<file path="src/rtl/wb_master_seq.sv">
// Wishbone B4 classic single-transfer master with bounded retry and idle gap.
// Define WB_MASTER_TIMEOUT_EN to abort ACTIVE cycles after TIMEOUT clocks.
module wb_master_seq #(
  parameter int ADR_W     = 32,
  parameter int DAT_W     = 32,
  parameter int IDLE_GAP  = 2,
  parameter int MAX_RETRY = 3,
  parameter int TIMEOUT   = 16
) (
  input  logic               clk_i,
  input  logic               rst_i,
  input  logic               req_valid_i,
  output logic               req_ready_o,
  input  logic               req_we_i,
  input  logic [ADR_W-1:0]   req_adr_i,
  input  logic [DAT_W-1:0]   req_dat_i,
  input  logic [DAT_W/8-1:0] req_sel_i,
  output logic               rsp_valid_o,
  output logic [DAT_W-1:0]   rsp_dat_o,
  output logic               rsp_err_o,
  output logic               rsp_rty_o,
  output logic               rsp_tmo_o,
  output logic               cyc_o,
  output logic               stb_o,
  output logic               we_o,
  output logic [ADR_W-1:0]   adr_o,
  output logic [DAT_W-1:0]   dat_o,
  output logic [DAT_W/8-1:0] sel_o,
  input  logic [DAT_W-1:0]   dat_i,
  input  logic               ack_i,
  input  logic               err_i,
  input  logic               rty_i
);
  localparam int SEL_W = DAT_W / 8;
  localparam int GAP_W = (IDLE_GAP > 0) ? $clog2(IDLE_GAP + 1) : 1;
  localparam int RTY_W = (MAX_RETRY > 0) ? $clog2(MAX_RETRY + 1) : 1;
  localparam int GAP_LAST_I = (IDLE_GAP > 0) ? IDLE_GAP - 1 : 0;
  localparam logic [GAP_W-1:0] GAP_LAST = GAP_W'(GAP_LAST_I);
  localparam logic [RTY_W-1:0] RTY_MAX = RTY_W'(MAX_RETRY);
`ifdef WB_MASTER_TIMEOUT_EN
  localparam int TMO_W = $clog2(TIMEOUT + 1);
  localparam logic [TMO_W-1:0] TMO_LAST = TMO_W'(TIMEOUT - 1);
`endif

  typedef enum logic [1:0] {S_IDLE, S_ACTIVE, S_RESP, S_GAP} state_e;

  state_e             state_q, state_d;
  logic [GAP_W-1:0]   gap_q, gap_d;
  logic [RTY_W-1:0]   rcnt_q, rcnt_d;
  logic               reiss_q, reiss_d;
  logic               we_q, we_d;
  logic [ADR_W-1:0]   adr_q, adr_d;
  logic [DAT_W-1:0]   dat_q, dat_d;
  logic [SEL_W-1:0]   sel_q, sel_d;
  logic [DAT_W-1:0]   rdat_q, rdat_d;
  logic               err_q, err_d;
  logic               rty_q, rty_d;
`ifdef WB_MASTER_TIMEOUT_EN
  logic [TMO_W-1:0]   tcnt_q, tcnt_d;
  logic               tmo_q, tmo_d;
`endif

  always_ff @(posedge clk_i) begin
    if (rst_i) begin
      state_q <= S_IDLE;
      gap_q   <= '0;
      rcnt_q  <= '0;
      reiss_q <= 1'b0;
      we_q    <= 1'b0;
      adr_q   <= '0;
      dat_q   <= '0;
      sel_q   <= '0;
      rdat_q  <= '0;
      err_q   <= 1'b0;
      rty_q   <= 1'b0;
`ifdef WB_MASTER_TIMEOUT_EN
      tcnt_q  <= '0;
      tmo_q   <= 1'b0;
`endif
    end else begin
      state_q <= state_d;
      gap_q   <= gap_d;
      rcnt_q  <= rcnt_d;
      reiss_q <= reiss_d;
      we_q    <= we_d;
      adr_q   <= adr_d;
      dat_q   <= dat_d;
      sel_q   <= sel_d;
      rdat_q  <= rdat_d;
      err_q   <= err_d;
      rty_q   <= rty_d;
`ifdef WB_MASTER_TIMEOUT_EN
      tcnt_q  <= tcnt_d;
      tmo_q   <= tmo_d;
`endif
    end
  end

  always_comb begin
    state_d = state_q;
    gap_d   = gap_q;
    rcnt_d  = rcnt_q;
    reiss_d = reiss_q;
    we_d    = we_q;
    adr_d   = adr_q;
    dat_d   = dat_q;
    sel_d   = sel_q;
    rdat_d  = rdat_q;
    err_d   = err_q;
    rty_d   = rty_q;
`ifdef WB_MASTER_TIMEOUT_EN
    tcnt_d  = tcnt_q;
    tmo_d   = tmo_q;
`endif
    unique case (state_q)
      S_IDLE: begin
        if (req_valid_i && req_ready_o) begin
          we_d    = req_we_i;
          adr_d   = req_adr_i;
          dat_d   = req_dat_i;
          sel_d   = req_sel_i;
          rcnt_d  = '0;
          reiss_d = 1'b0;
          rdat_d  = '0;
          err_d   = 1'b0;
          rty_d   = 1'b0;
`ifdef WB_MASTER_TIMEOUT_EN
          tcnt_d  = '0;
          tmo_d   = 1'b0;
`endif
          state_d = S_ACTIVE;
        end
      end
      S_ACTIVE: begin
`ifdef WB_MASTER_TIMEOUT_EN
        tcnt_d = tcnt_q + 1'b1;
`endif
        if (err_i) begin
          err_d   = 1'b1;
          state_d = S_RESP;
        end else if (rty_i) begin
          if (rcnt_q != RTY_MAX) begin
            rcnt_d  = rcnt_q + 1'b1;
            reiss_d = 1'b1;
            gap_d   = '0;
            state_d = (IDLE_GAP == 0) ? S_ACTIVE : S_GAP;
`ifdef WB_MASTER_TIMEOUT_EN
            tcnt_d  = '0;
`endif
          end else begin
            rty_d   = 1'b1;
            state_d = S_RESP;
          end
        end else if (ack_i) begin
          if (!we_q) rdat_d = dat_i;
          state_d = S_RESP;
        end
`ifdef WB_MASTER_TIMEOUT_EN
        else if (tcnt_q == TMO_LAST) begin
          err_d   = 1'b1;
          tmo_d   = 1'b1;
          state_d = S_RESP;
        end
`endif
      end
      S_RESP: begin
        reiss_d = 1'b0;
        gap_d   = '0;
        state_d = (IDLE_GAP == 0) ? S_IDLE : S_GAP;
      end
      S_GAP: begin
        if (gap_q == GAP_LAST) begin
          state_d = reiss_q ? S_ACTIVE : S_IDLE;
          reiss_d = 1'b0;
`ifdef WB_MASTER_TIMEOUT_EN
          tcnt_d  = '0;
`endif
        end else begin
          gap_d = gap_q + 1'b1;
        end
      end
      default: state_d = S_IDLE;
    endcase
  end

  // Bus fields read as zero outside ACTIVE so idle cycles are clean.
  logic act, resp;
  assign act  = (state_q == S_ACTIVE);
  assign resp = (state_q == S_RESP);

  assign req_ready_o = (state_q == S_IDLE) && !rst_i;
  assign cyc_o       = act;
  assign stb_o       = act;
  assign we_o        = act && we_q;
  assign adr_o       = act ? adr_q : '0;
  assign dat_o       = act ? dat_q : '0;
  assign sel_o       = act ? sel_q : '0;
  assign rsp_valid_o = resp;
  assign rsp_dat_o   = resp ? rdat_q : '0;
  assign rsp_err_o   = resp && err_q;
  assign rsp_rty_o   = resp && rty_q;
`ifdef WB_MASTER_TIMEOUT_EN
  assign rsp_tmo_o   = resp && tmo_q;
`else
  assign rsp_tmo_o   = 1'b0;
`endif
endmodule
</file>
<file path="config.mk">
export PLATFORM = ihp-sg13g2
export DESIGN_NAME = wb_master_seq
export DESIGN_NICKNAME = d
export VERILOG_FILES = /design/src/rtl/wb_master_seq.sv
export SDC_FILE = /design/constraint.sdc
export NUM_CORES = 1
export LEC_CHECK = 0
export BUFFER_PORTS_ARGS = -buffer_cell sg13g2_buf_1
export CAP_MARGIN = 20
export CORE_MARGIN = 20
export CORE_UTILIZATION = 45
export DETAILED_ROUTE_END_ITERATION = 8
export PLACE_DENSITY = 0.78
export SLEW_MARGIN = 0
export SYNTH_ARGS = -nofsm -noshare
export SYNTH_HDL_FRONTEND = slang
export SYNTH_SLANG_ARGS = --single-unit
</file>
<file path="constraint.sdc">
create_clock -name clk_i -period 1.46 [get_ports clk_i]
set_clock_uncertainty 0.15 [all_clocks]
set_input_delay 0.292 -clock clk_i [delete_from_list [all_inputs] [get_ports clk_i]]
set_output_delay 0.292 -clock clk_i [all_outputs]
set_load 0.05 [all_outputs]
</file>
==> impl_metrics.xml, run 1 <==
<?xml version="1.0" encoding="UTF-8"?>
<metrics>
  <group name="status">
    <metric name="result_of_the_run" unit="">finished with violations</metric>
    <metric name="failing_checks" unit="">fanout limit, setup timing</metric>
  </group>
  <group name="clock_network">
    <metric name="cts_tree" unit="">done</metric>
    <metric name="cts_buffers" unit="">17</metric>
    <metric name="worst_setup_hold_path_clk_slew" unit="ns">0.03</metric>
    <metric name="maximum_clock_insertion_buffer_count" unit="">2</metric>
    <metric name="clock_tree.htree_level_count" unit="">4</metric>
    <metric name="worst_skew_pair.late_latency" unit="ns">0.29</metric>
    <metric name="cts_root_buf" unit="">sg13g2_buf_8</metric>
    <metric name="clock_sink_count" unit="">110</metric>
  </group>
  <group name="global_route">
    <metric name="gr-usage-metal2" unit="%">29.1</metric>
    <metric name="grt_pass1_vias" unit="">5862</metric>
    <metric name="grt_antenna_before_repair" unit="">0</metric>
    <metric name="groute.layer.metal3.usage" unit="%">15.7</metric>
    <metric name="grt-ovfl-total" unit="">0</metric>
    <metric name="globalRouteTotalUtil" unit="%">10.9</metric>
    <metric name="grt_pass1_wl" unit="microns">44200</metric>
    <metric name="busiest_layer" unit="">Metal2</metric>
    <metric name="globalRoutemetal4Util" unit="%">0.370</metric>
    <metric name="pin_count_of_the_biggest_net_entering_global_routing" unit="">17</metric>
  </group>
  <group name="floorplanning">
    <metric name="die_w" unit="microns">191</metric>
    <metric name="core_box_area" unit="sq mm">0.0221</metric>
    <metric name="initial_core_util" unit="%">46.2</metric>
    <metric name="die_area" unit="sq mm">0.0364</metric>
    <metric name="floorplan.die.height" unit="microns">191</metric>
    <metric name="fp-row-count" unit="">39</metric>
    <metric name="nWellTaps" unit="">0</metric>
    <metric name="io_pins" unit="">215</metric>
  </group>
  <group name="timing">
    <metric name="timing.final.max_slew_violations" unit="">0</metric>
    <metric name="setup_violations" unit="">80</metric>
    <metric name="worst-slew-pin-transition" unit="ns">0.229</metric>
    <metric name="slew-limit-headroom" unit="%">90.9</metric>
    <metric name="final.min_clock_period" unit="ns">1.54</metric>
    <metric name="achievable-frequency" unit="MHz">649</metric>
    <metric name="finalCritPeriodShare" unit="%">106</metric>
    <metric name="final.setup.worst_slack" unit="ns">-0.0808</metric>
    <metric name="hold_violation_count_in_the_final_report" unit="">0</metric>
    <metric name="unrepaired_setup_endpoints_after_global_routing" unit="">true</metric>
    <metric name="max_fanout_violation_count" unit="">1</metric>
  </group>
  <group name="detailed_routing">
    <metric name="average_wire_per_standard_cell" unit="microns">29.5</metric>
    <metric name="drc" unit="">0</metric>
    <metric name="vias" unit="">6158</metric>
    <metric name="routed_wl" unit="microns">32400</metric>
    <metric name="drtIter0Drc" unit="">486</metric>
    <metric name="drt-vias-per-instance" unit="">5.61</metric>
    <metric name="drt_pass1_iterations" unit="">5</metric>
    <metric name="antenna_left" unit="">0</metric>
  </group>
  <group name="logic_synthesis">
    <metric name="yosys.area.top_type" unit="">sg13g2_dfrbpq_1</metric>
    <metric name="mappedNetlistArea" unit="sq mm">0.0102</metric>
    <metric name="post_synth_and_or_nand_nor_area_fraction" unit="%">27.2</metric>
    <metric name="synth-compound-area-share" unit="%">10.9</metric>
    <metric name="yosys-top-cells-area" unit="">sg13g2_dfrbpq_1 (53%), sg13g2_nand2_1 (12%), sg13g2_and2_1 (9.5%), sg13g2_o21ai_1 (9.4%), sg13g2_nand4_1 (3.5%)</metric>
    <metric name="combinational_family_with_the_most_area_after_synthesis" unit="">simple AND/OR/NAND/NOR gates</metric>
    <metric name="synth_xor_xnor_area_share" unit="%">0</metric>
    <metric name="ys_dominant_reg_cell" unit="">sg13g2_dfrbpq_1</metric>
    <metric name="synthesis.yosys.warnings" unit="">1</metric>
    <metric name="yosysMostFrequentCell" unit="">sg13g2_nand2_1</metric>
    <metric name="synth_cell_type_count" unit="">29</metric>
    <metric name="synth.yosys.seq_area_share" unit="%">52.7</metric>
    <metric name="post_synth.cell_area_avg" unit="sq um">16.3</metric>
    <metric name="yosys.area.top_type_share" unit="%">52.7</metric>
    <metric name="synth_commonest_cells" unit="">sg13g2_nand2_1 (176), sg13g2_dfrbpq_1 (110), sg13g2_and2_1 (107), sg13g2_o21ai_1 (106), sg13g2_nand4_1 (33)</metric>
    <metric name="synth.ff_latch_count" unit="">110</metric>
    <metric name="post_synth_inst_count" unit="">629</metric>
    <metric name="synth.area.mux_share" unit="%">0</metric>
  </group>
  <group name="flow_run">
    <metric name="cap_violations" unit="">0</metric>
  </group>
  <group name="critical_path">
    <metric name="critical_path_class" unit="">reg -&gt; out</metric>
    <metric name="crit_path_start_kind" unit="">flip-flop</metric>
    <metric name="critPathArrivalTime" unit="ns">1.10</metric>
    <metric name="worstPathMaxFanout" unit="">7</metric>
    <metric name="crit_required" unit="ns">1.02</metric>
    <metric name="end_kind" unit="">output port</metric>
  </group>
  <group name="final_layout">
    <metric name="final_nets" unit="">1204</metric>
    <metric name="layout.filler_cells" unit="">750</metric>
    <metric name="num_antenna_cells" unit="">0</metric>
    <metric name="final_layout_size_suffix_gt1_share" unit="%">20.8</metric>
    <metric name="final_core_util" unit="%">78.3</metric>
    <metric name="finish.cell_count_without_fillers" unit="">1097</metric>
    <metric name="area_delta_synth_final" unit="%">69.6</metric>
  </group>
  <group name="placement">
    <metric name="hpwl" unit="microns">20200</metric>
    <metric name="dpl.cell_count" unit="">988</metric>
    <metric name="gp_congestion" unit="">0.599</metric>
    <metric name="port-buffer-count" unit="">213</metric>
  </group>
  <group name="worst_hold_path">
    <metric name="min-delay-path-class" unit="">in -&gt; reg</metric>
  </group>
  <group name="pwr">
    <metric name="ir_worst_vdd" unit="uV">11900</metric>
    <metric name="power_leakage" unit="nW">535</metric>
    <metric name="power_per_cell_area" unit="mW/mm^2">593</metric>
  </group>
</metrics>
final cells by class:
class	count	area, sq um	area share [%]
repair buffers	398	6380	36.8
flip-flops and latches	110	5390	31.1
clock inverters	2	10.9	0.0628
inverters	6	47.2	0.272
tie cells	111	806	4.65
multi-input cells	453	3950	22.8
clock buffers	17	749	4.32
what timing repair did:
action | CTS | global route
resized for setup | 58 | 63
pin swaps | 37 | 2
endpoints found under the hold margin | 70 | 3
setup buffers | 15 | 3
endpoints found under the setup margin | 103 | 143
hold buffers | 70 | 3
cells by family (layout without fill, tap and decap cells):
logic type / after synthesis / in the layout
AO/OA/AOI/OAI: 119 / 119
other: 2 / 111
AND/OR/NAND/NOR: 334 / 334
buffers and inverters: 64 / 423
flip-flops: 110 / 110
stage by stage:
step | hold WS (ns) | power (mW) | cell area (sq um) | TNS [ns] | setup WS [ns]
6_report | 0.0164 | 10.3 | 17300 | -3.45 | -0.0808
4_1_cts | 0.000312 | 9.85 | 16900 | -4.74 | -0.0775
5_1_grt | 0.00202 | 10.6 | 17300 | -10.22 | -0.162
3_5_place_dp | 0.131 | 6.73 | 14400 | 0 | 0.0195
2_1_floorplan | 0.106 | 6.05 | 11000 | 0 | 0.0830
3_3_place_gp | 0.118 | 6.68 | 14400 | 0 | 0.0196
state kept, by name (all words and copies together) (netlist names):
signal	flops
gap_q	2
dat_q	32
rdat_q	32
we_q	1
state_q	2
err_q	1
rcnt_q	2
rty_q	1
sel_q	4
reiss_q	1
adr_q	32
worst paths after layout:
| path | startpoint | to | slack (ns) | depth (start not counted) |
|---|---|---|---|---|
| max reg2reg | state_q[1]$_SDFFE_PP0P_ | adr_q[6]$_SDFFE_PP0P_ | 0.06 | 10 |
| max | state_q[1]$_SDFFE_PP0P_ | adr_o[4] | -0.08 | 6 |
| min reg2reg | gap_q[1]$_SDFFE_PP0P_ | gap_q[1]$_SDFFE_PP0P_ | 0.14 | 2 |
| min | req_adr_i[27] | adr_q[27]$_SDFFE_PP0P_ | 0.02 | 3 |
worst max-delay path: stages (launching register included):
cell and delay, ns:
sg13g2_dfrbpq_2 0.19, sg13g2_nand2b_2 0.15, sg13g2_inv_8 0.08, sg13g2_buf_2 0.09, sg13g2_buf_1 0.07, sg13g2_and2_1 0.12
sg13g2_buf_8 0.10
routing by layer:
metal   wire length (microns)  vias up
Metal5                     10        -
Metal4                   2010        4
Metal3                  12800      317
Metal2                  17600     2863
Metal1                      -     2974
cell usage in the layout (no fill, tap or decap):
cell type,Yosys,final
sg13g2_a221oi_1,3,3
sg13g2_a21oi_2,1,1
sg13g2_nor2b_1,3,2
sg13g2_nand4_1,33,33
sg13g2_nor2b_2,0,1
sg13g2_or3_1,1,1
sg13g2_nor3_1,2,2
sg13g2_nand3_1,1,1
sg13g2_nor2_2,2,2
sg13g2_dfrbpq_2,0,2
sg13g2_buf_2,16,21
sg13g2_inv_1,4,6
sg13g2_a21oi_1,5,5
sg13g2_nand2_1,176,176
sg13g2_and2_2,0,31
sg13g2_dfrbpq_1,110,108
sg13g2_a22oi_1,2,2
sg13g2_tiehi,1,110
sg13g2_buf_8,15,131
sg13g2_nor2_1,3,3
sg13g2_and2_1,107,76
sg13g2_tielo,1,1
sg13g2_nand2b_1,4,4
sg13g2_a21o_1,2,2
sg13g2_buf_1,17,154
sg13g2_o21ai_1,106,106
sg13g2_buf_16,4,33
sg13g2_inv_8,0,1
sg13g2_inv_2,1,1
sg13g2_or2_1,1,1
sg13g2_dlygate4sd3_1,0,73
sg13g2_nand2b_2,1,1
sg13g2_buf_4,6,3
power breakdown:
group | internal, mW | total [mW] | switching (mW)
Clock | 1.64 | 2.52 | 0.873
Sequential | 4.56 | 4.70 | 0.138
Combinational | 1.66 | 3.07 | 1.41
Note: power is estimated with default switching activity, not from simulation.
==> run 2: changes to the inputs <==
Settings changed: CAP_MARGIN 20 to 10, PLACE_DENSITY 0.78 to 0.7.
==> run 2 against run 1 <==
Against the previous run:
- the flow still finishes with violations (fanout limit, setup timing)
- first-iteration DRC count shrank 16%
- cell area grew 1.3%
- via count shrank 5.4%
- flip-flop and latch count is the same
- routed wire length shrank 9.5%
- combinational power grew 1%
- clock power is essentially flat
- cell count grew 1.5%
- clock-buffer cell count is the same
==> impl_metrics.xml, run 2 (synthesis gave the netlist of run 1 again) <==
<?xml version="1.0" encoding="UTF-8"?>
<metrics>
  <group name="timing">
    <metric name="setup_violations" unit="">98</metric>
    <metric name="final.min_clock_period" unit="ns">1.56</metric>
    <metric name="achievable-frequency" unit="MHz">640</metric>
    <metric name="final.setup.worst_slack" unit="ns">-0.103</metric>
    <metric name="max_fanout_violation_count" unit="">1</metric>
    <metric name="finalCritPeriodShare" unit="%">107</metric>
    <metric name="unrepaired_setup_endpoints_after_global_routing" unit="">true</metric>
    <metric name="worst-slew-pin-transition" unit="ns">0.228</metric>
    <metric name="timing.final.max_slew_violations" unit="">0</metric>
    <metric name="hold_violation_count_in_the_final_report" unit="">0</metric>
    <metric name="slew-limit-headroom" unit="%">90.9</metric>
  </group>
  <group name="final_layout">
    <metric name="reg.largest.list" unit="">adr_q: 32 flops, dat_q: 32 flops, rdat_q: 32 flops</metric>
    <metric name="area_delta_synth_final" unit="%">71.8</metric>
    <metric name="layout.filler_cells" unit="">821</metric>
    <metric name="num_antenna_cells" unit="">0</metric>
    <metric name="most_frequent_cells_in_the_layout" unit="">sg13g2_nand2_1 (176), sg13g2_buf_1 (163), sg13g2_buf_8 (120), sg13g2_tiehi (110), sg13g2_dfrbpq_1 (109)</metric>
    <metric name="finish.instance_area" unit="sq mm">0.0176</metric>
    <metric name="final_core_util" unit="%">79.3</metric>
    <metric name="layout_commonest_cell" unit="">sg13g2_nand2_1</metric>
    <metric name="final_nets" unit="">1220</metric>
    <metric name="final_layout_size_suffix_gt1_share" unit="%">18.9</metric>
  </group>
  <group name="clock_network">
    <metric name="clock_sink_count" unit="">110</metric>
    <metric name="cts_buffers" unit="">17</metric>
    <metric name="maximum_clock_insertion_buffer_count" unit="">2</metric>
    <metric name="clock_tree.htree_level_count" unit="">4</metric>
    <metric name="cts_tree" unit="">done</metric>
    <metric name="worst_skew_pair.late_latency" unit="ns">0.30</metric>
    <metric name="cts_root_buf" unit="">sg13g2_buf_8</metric>
    <metric name="worst_setup_hold_path_clk_slew" unit="ns">0.03</metric>
  </group>
  <group name="floorplanning">
    <metric name="floorplan.die.height" unit="microns">191</metric>
    <metric name="initial_core_util" unit="%">46.2</metric>
    <metric name="io_pins" unit="">215</metric>
    <metric name="die_area" unit="sq mm">0.0364</metric>
    <metric name="die_w" unit="microns">191</metric>
    <metric name="nWellTaps" unit="">0</metric>
    <metric name="fp-row-count" unit="">39</metric>
    <metric name="core_box_area" unit="sq mm">0.0221</metric>
  </group>
  <group name="placement">
    <metric name="gp_congestion" unit="">0.584</metric>
    <metric name="port-buffer-count" unit="">213</metric>
    <metric name="hpwl" unit="microns">19600</metric>
    <metric name="placed_area" unit="sq mm">0.0142</metric>
  </group>
  <group name="detailed_routing">
    <metric name="average_wire_per_standard_cell" unit="microns">26.3</metric>
    <metric name="drc" unit="">0</metric>
    <metric name="vias" unit="">5828</metric>
    <metric name="antenna_left" unit="">0</metric>
    <metric name="detailed_routed_wire_length_on_metal3" unit="microns">11300</metric>
    <metric name="routed_wl" unit="microns">29300</metric>
    <metric name="drt_metal2_wl" unit="microns">16700</metric>
    <metric name="drt_pass1_iterations" unit="">5</metric>
    <metric name="drt-vias-per-instance" unit="">5.24</metric>
    <metric name="topRoutingLayerUsed" unit="">Metal4</metric>
    <metric name="metal4_wire_length" unit="microns">1320</metric>
    <metric name="drtIter0Drc" unit="">408</metric>
  </group>
  <group name="critical_path">
    <metric name="critical_path_class" unit="">reg -&gt; out</metric>
    <metric name="crit_path_frequent_cell" unit="">sg13g2_buf_8</metric>
    <metric name="critical_path.cell_chain" unit="">nor2b_2 &gt; buf_8 &gt; buf_16 &gt; buf_2 &gt; buf_8 &gt; and2_1 &gt; buf_8</metric>
    <metric name="crit_required" unit="ns">1.02</metric>
    <metric name="crit_path_start_kind" unit="">flip-flop</metric>
    <metric name="crit-reg2reg-launch" unit="">state_q[1]$_SDFFE_PP0P_</metric>
    <metric name="worstPathMaxFanout" unit="">4</metric>
    <metric name="critPathArrivalTime" unit="ns">1.12</metric>
    <metric name="end_kind" unit="">output port</metric>
    <metric name="critical-path-slowest-cell" unit="">sg13g2_dfrbpq_2</metric>
    <metric name="timing.critical_path.from" unit="">state_q[1]$_SDFFE_PP0P_</metric>
    <metric name="critical-path-max-stage-delay" unit="ns">0.19</metric>
  </group>
  <group name="global_route">
    <metric name="grt_pass1_vias" unit="">5867</metric>
    <metric name="grt_pass1_wl" unit="microns">42600</metric>
    <metric name="grt-ovfl-total" unit="">0</metric>
    <metric name="grt_antenna_before_repair" unit="">0</metric>
    <metric name="pin_count_of_the_biggest_net_entering_global_routing" unit="">17</metric>
    <metric name="globalRouteTotalUtil" unit="%">10.5</metric>
  </group>
  <group name="flow_run">
    <metric name="cap_violations" unit="">0</metric>
  </group>
  <group name="pwr">
    <metric name="power_per_cell_area" unit="mW/mm^2">586</metric>
    <metric name="power_leakage" unit="nW">508</metric>
    <metric name="ir_worst_vdd" unit="uV">6840</metric>
  </group>
  <group name="status">
    <metric name="result_of_the_run" unit="">finished with violations</metric>
    <metric name="failing_checks" unit="">fanout limit, setup timing</metric>
  </group>
  <group name="worst_hold_path">
    <metric name="min-delay-path-class" unit="">in -&gt; reg</metric>
    <metric name="hold_path_startpoint" unit="">req_sel_i[2]</metric>
  </group>
</metrics>
## run 2: path summary, 6_finish.rpt
| check | end | slack, ns | cells past startpoint |
|---|---|---|---|
| worst max-delay path | rsp_dat_o[20] | -0.10 | 7 |
| worst min register to register | gap_q[1]$_SDFFE_PP0P_ | 0.14 | 2 |
| worst max register to register | rdat_q[21]$_SDFFE_PP0P_ | 0.05 | 9 |
| worst min-delay path | sel_q[2]$_SDFFE_PP0P_ | 0.01 | 3 |
## run 2: area by class of cell
type                            instances  area [sq um]  area share [%]
Sequential cell                       110          5390            30.7
Clock buffer                           17           749            4.27
Multi-Input combinational cell        453          3940            22.4
Inverter                                6          47.2           0.269
Tie cell                              111           806            4.59
Timing Repair Buffer                  414          6620            37.7
Clock inverter                          2          10.9          0.0620
## run 2: power breakdown
| group | switching [mW] | internal (mW) |
|---|---|---|
| Combinational | 1.38 | 1.74 |
| Clock | 0.858 | 1.64 |
| Sequential | 0.119 | 4.56 |
| Total | 2.36 | 7.94 |
## run 2: timing repair
| item | CTS | global route |
|---|---|---|
| setup endpoints to repair | 104 | 135 |
| resized for setup | 76 | 41 |
| hold endpoints to repair | 86 | 0 |
| setup buffers | 7 | 12 |
| hold buffers | 86 | 0 |
| pin swaps | 16 | 5 |
## run 2: critical path, delay by kind of cell, from the launching register on
kind | cells | cell delay, ns
buffers and inverters | 5 | 0.40
and+or+nand+nor | 2 | 0.23
DFF | 1 | 0.19
## run 2: per-layer routing
| layer | vias up | track usage (%) |
|---|---|---|
| Metal5 | - | 0 |
| Metal4 | 0 | 0.506 |
| Metal3 | 164 | 14.7 |
| Metal2 | 2653 | 28.3 |
| Metal1 | 3011 | - |
## run 2: stage by stage
| step | hold slack, ns | power (mW) | setup WS (ns) | setup TNS, ns | std cells |
|---|---|---|---|---|---|
| floorplan | 0.106 | 6.05 | 0.0830 | 0 | 738 |
| global placement | 0.118 | 6.64 | 0.0890 | 0 | 989 |
| detailed placement | 0.128 | 6.66 | -0.0345 | -0.376 | 991 |
| CTS | 0.0000894 | 10.0 | -0.118 | -7.71 | 1103 |
| global route | 0.00346 | 10.6 | -0.172 | -13.29 | 1113 |
| finish | 0.0133 | 10.3 | -0.103 | -6.18 | 1113 |
==> run 3: changes to the inputs <==
Settings changed: BUFFER_PORTS_ARGS -buffer_cell sg13g2_buf_1 to default, DONT_BUFFER_PORTS from default to 1, PLACE_DENSITY 0.7 to 0.59, SKIP_CTS_REPAIR_TIMING from default to 1.
==> run 3 against run 2 <==
Against the previous run:
- sequential share of layout area up 2.7 points
- the flow still finishes with violations (fanout limit, setup timing)
- global-route usage down 1.7 points
- sequential power about the same
- largest cell class is now registers
- combinational power down 22%
==> impl_metrics.xml, run 3 (synthesis gave the netlist of run 1 again) <==
<?xml version="1.0" encoding="UTF-8"?>
<metrics>
  <group name="status">
    <metric name="result_of_the_run" unit="">finished with violations</metric>
    <metric name="failing_checks" unit="">fanout limit, setup timing</metric>
  </group>
  <group name="placement">
    <metric name="gp_congestion" unit="">0.594</metric>
    <metric name="placed_area" unit="sq mm">0.0131</metric>
    <metric name="port-buffer-count" unit="">0</metric>
    <metric name="hpwl" unit="microns">19900</metric>
    <metric name="dpl.cell_count" unit="">868</metric>
    <metric name="detailedPlace.worstSlack" unit="ns">-0.300</metric>
  </group>
  <group name="final_layout">
    <metric name="finish.cell_count_without_fillers" unit="">1003</metric>
    <metric name="final_nets" unit="">1110</metric>
    <metric name="most_frequent_cells_in_the_layout" unit="">sg13g2_nand2_1 (176), sg13g2_buf_8 (113), sg13g2_tiehi (110), sg13g2_dfrbpq_1 (108), sg13g2_o21ai_1 (106)</metric>
    <metric name="finish.instance_area" unit="sq mm">0.0162</metric>
    <metric name="final_layout_size_suffix_gt1_share" unit="%">19.0</metric>
    <metric name="ff_latch_area" unit="sq mm">0.00539</metric>
    <metric name="layout.filler_cells" unit="">982</metric>
    <metric name="final_core_util" unit="%">73.0</metric>
    <metric name="reg.largest.list" unit="">adr_q: 32 flops, dat_q: 32 flops, rdat_q: 32 flops</metric>
    <metric name="area_delta_synth_final" unit="%">58.2</metric>
    <metric name="num_antenna_cells" unit="">0</metric>
    <metric name="layout_commonest_cell" unit="">sg13g2_nand2_1</metric>
    <metric name="area_of_the_multi_input_gates" unit="sq mm">0.00395</metric>
  </group>
  <group name="global_route">
    <metric name="grt_antenna_before_repair" unit="">0</metric>
    <metric name="pin_count_of_the_biggest_net_entering_global_routing" unit="">17</metric>
    <metric name="grt_pass1_wl" unit="microns">35200</metric>
    <metric name="busiest_layer" unit="">Metal2</metric>
    <metric name="groute.layer.metal3.usage" unit="%">13.7</metric>
    <metric name="grt_pass1_vias" unit="">4851</metric>
    <metric name="globalRoutemetal4Util" unit="%">0</metric>
    <metric name="globalRouteTotalUtil" unit="%">8.71</metric>
    <metric name="gr-usage-metal2" unit="%">22.1</metric>
    <metric name="grt-ovfl-total" unit="">0</metric>
  </group>
  <group name="timing">
    <metric name="hold_violation_count_in_the_final_report" unit="">0</metric>
    <metric name="worst-slew-pin-transition" unit="ns">0.234</metric>
    <metric name="final.min_clock_period" unit="ns">1.56</metric>
    <metric name="timing.final.max_slew_violations" unit="">0</metric>
    <metric name="finalCritPeriodShare" unit="%">107</metric>
    <metric name="slew-limit-headroom" unit="%">90.6</metric>
    <metric name="timing.setup.tns" unit="ns">-4.92</metric>
    <metric name="unrepaired_setup_endpoints_after_global_routing" unit="">true</metric>
    <metric name="fin_worst_hold_slack" unit="ns">0.0242</metric>
    <metric name="max_fanout_violation_count" unit="">1</metric>
    <metric name="final.setup.worst_slack" unit="ns">-0.0995</metric>
    <metric name="achievable-frequency" unit="MHz">641</metric>
    <metric name="setup_violations" unit="">84</metric>
  </group>
  <group name="floorplanning">
    <metric name="die_area" unit="sq mm">0.0364</metric>
    <metric name="fp-row-count" unit="">39</metric>
    <metric name="initial_core_util" unit="%">46.2</metric>
    <metric name="core_box_area" unit="sq mm">0.0221</metric>
    <metric name="nWellTaps" unit="">0</metric>
    <metric name="io_pins" unit="">215</metric>
    <metric name="floorplan.die.height" unit="microns">191</metric>
    <metric name="die_w" unit="microns">191</metric>
  </group>
  <group name="worst_hold_path">
    <metric name="hold_path_startpoint" unit="">rst_i</metric>
    <metric name="min-delay-path-class" unit="">in -&gt; reg</metric>
  </group>
  <group name="pwr">
    <metric name="power.total" unit="mW">9.59</metric>
    <metric name="power_leakage" unit="nW">550</metric>
    <metric name="ir_worst_vdd" unit="uV">12800</metric>
    <metric name="power_per_cell_area" unit="mW/mm^2">593</metric>
  </group>
  <group name="clock_network">
    <metric name="cts_root_buf" unit="">sg13g2_buf_8</metric>
    <metric name="cts_tree" unit="">done</metric>
    <metric name="clock_sink_count" unit="">110</metric>
    <metric name="worst_skew_pair.late_latency" unit="ns">0.30</metric>
    <metric name="worst_setup_hold_path_clk_slew" unit="ns">0.03</metric>
    <metric name="clock_tree.htree_level_count" unit="">4</metric>
    <metric name="cts_buffers" unit="">17</metric>
    <metric name="maximum_clock_insertion_buffer_count" unit="">2</metric>
  </group>
  <group name="detailed_routing">
    <metric name="detailed_routed_wire_length_on_metal3" unit="microns">10700</metric>
    <metric name="drtIter0Drc" unit="">334</metric>
    <metric name="vias" unit="">5322</metric>
    <metric name="drt_metal2_wl" unit="microns">14900</metric>
    <metric name="antenna_left" unit="">0</metric>
    <metric name="routed_wl" unit="microns">26400</metric>
    <metric name="drc" unit="">0</metric>
    <metric name="average_wire_per_standard_cell" unit="microns">26.3</metric>
    <metric name="metal4_wire_length" unit="microns">746</metric>
    <metric name="drt_pass1_iterations" unit="">4</metric>
    <metric name="drt-vias-per-instance" unit="">5.31</metric>
  </group>
  <group name="critical_path">
    <metric name="worstPathMaxFanout" unit="">8</metric>
    <metric name="critPathArrivalTime" unit="ns">1.12</metric>
    <metric name="crit_path_frequent_cell" unit="">sg13g2_buf_8</metric>
    <metric name="critical-path-slowest-cell" unit="">sg13g2_dfrbpq_2</metric>
    <metric name="critical_path_class" unit="">reg -&gt; out</metric>
    <metric name="crit-reg2reg-launch" unit="">state_q[0]$_SDFFE_PP0P_</metric>
    <metric name="end_kind" unit="">output port</metric>
    <metric name="critical-path-max-stage-delay" unit="ns">0.24</metric>
    <metric name="crit_required" unit="ns">1.02</metric>
    <metric name="timing.critical_path.from" unit="">state_q[0]$_SDFFE_PP0P_</metric>
    <metric name="critical_path.cell_chain" unit="">nand2b_2 &gt; inv_4 &gt; buf_8 &gt; buf_4 &gt; and2_1 &gt; buf_8</metric>
    <metric name="crit_path_start_kind" unit="">flip-flop</metric>
  </group>
  <group name="flow_run">
    <metric name="cap_violations" unit="">0</metric>
  </group>
</metrics>
==> run 3: routing by layer <==
metal,part of all wire [%],up-vias
Metal1,-,2785
Metal2,57,2413
Metal3,41,121
Metal4,2.8,3
Metal5,0.038,-
==> run 3: path summary, 6_finish.rpt <==
check                           cells past startpoint                     end  slack [ns]
worst max register to register                      7  rdat_q[4]$_SDFFE_PP0P_        0.11
worst min-delay path                                3   dat_q[0]$_SDFFE_PP0P_        0.02
worst min register to register                      2  adr_q[25]$_SDFFE_PP0P_        0.14
worst max-delay path                                6                dat_o[5]        -0.1
==> run 3: report_power, final <==
group	internal [mW]	switching, mW
clock network	1.64	0.837
logic	1.20	1.22
registers	4.56	0.130
==> run 3: worst max-delay path, delay by kind of cell (launching register included) <==
kind                   cells  cell delay (ns)
flip-flops                 1             0.24
buffers and inverters      4             0.37
AND/OR/NAND/NOR            2             0.22
==> run 3: layout make-up <==
| class | instances | share of cell area, % |
|---|---|---|
| Sequential cell | 110 | 33.3 |
| Timing Repair Buffer | 304 | 32.3 |
| Multi-Input combinational cell | 453 | 24.4 |
| Tie cell | 111 | 4.98 |
| Clock buffer | 17 | 4.63 |
| Inverter | 6 | 0.247 |
| Clock inverter | 2 | 0.0673 |
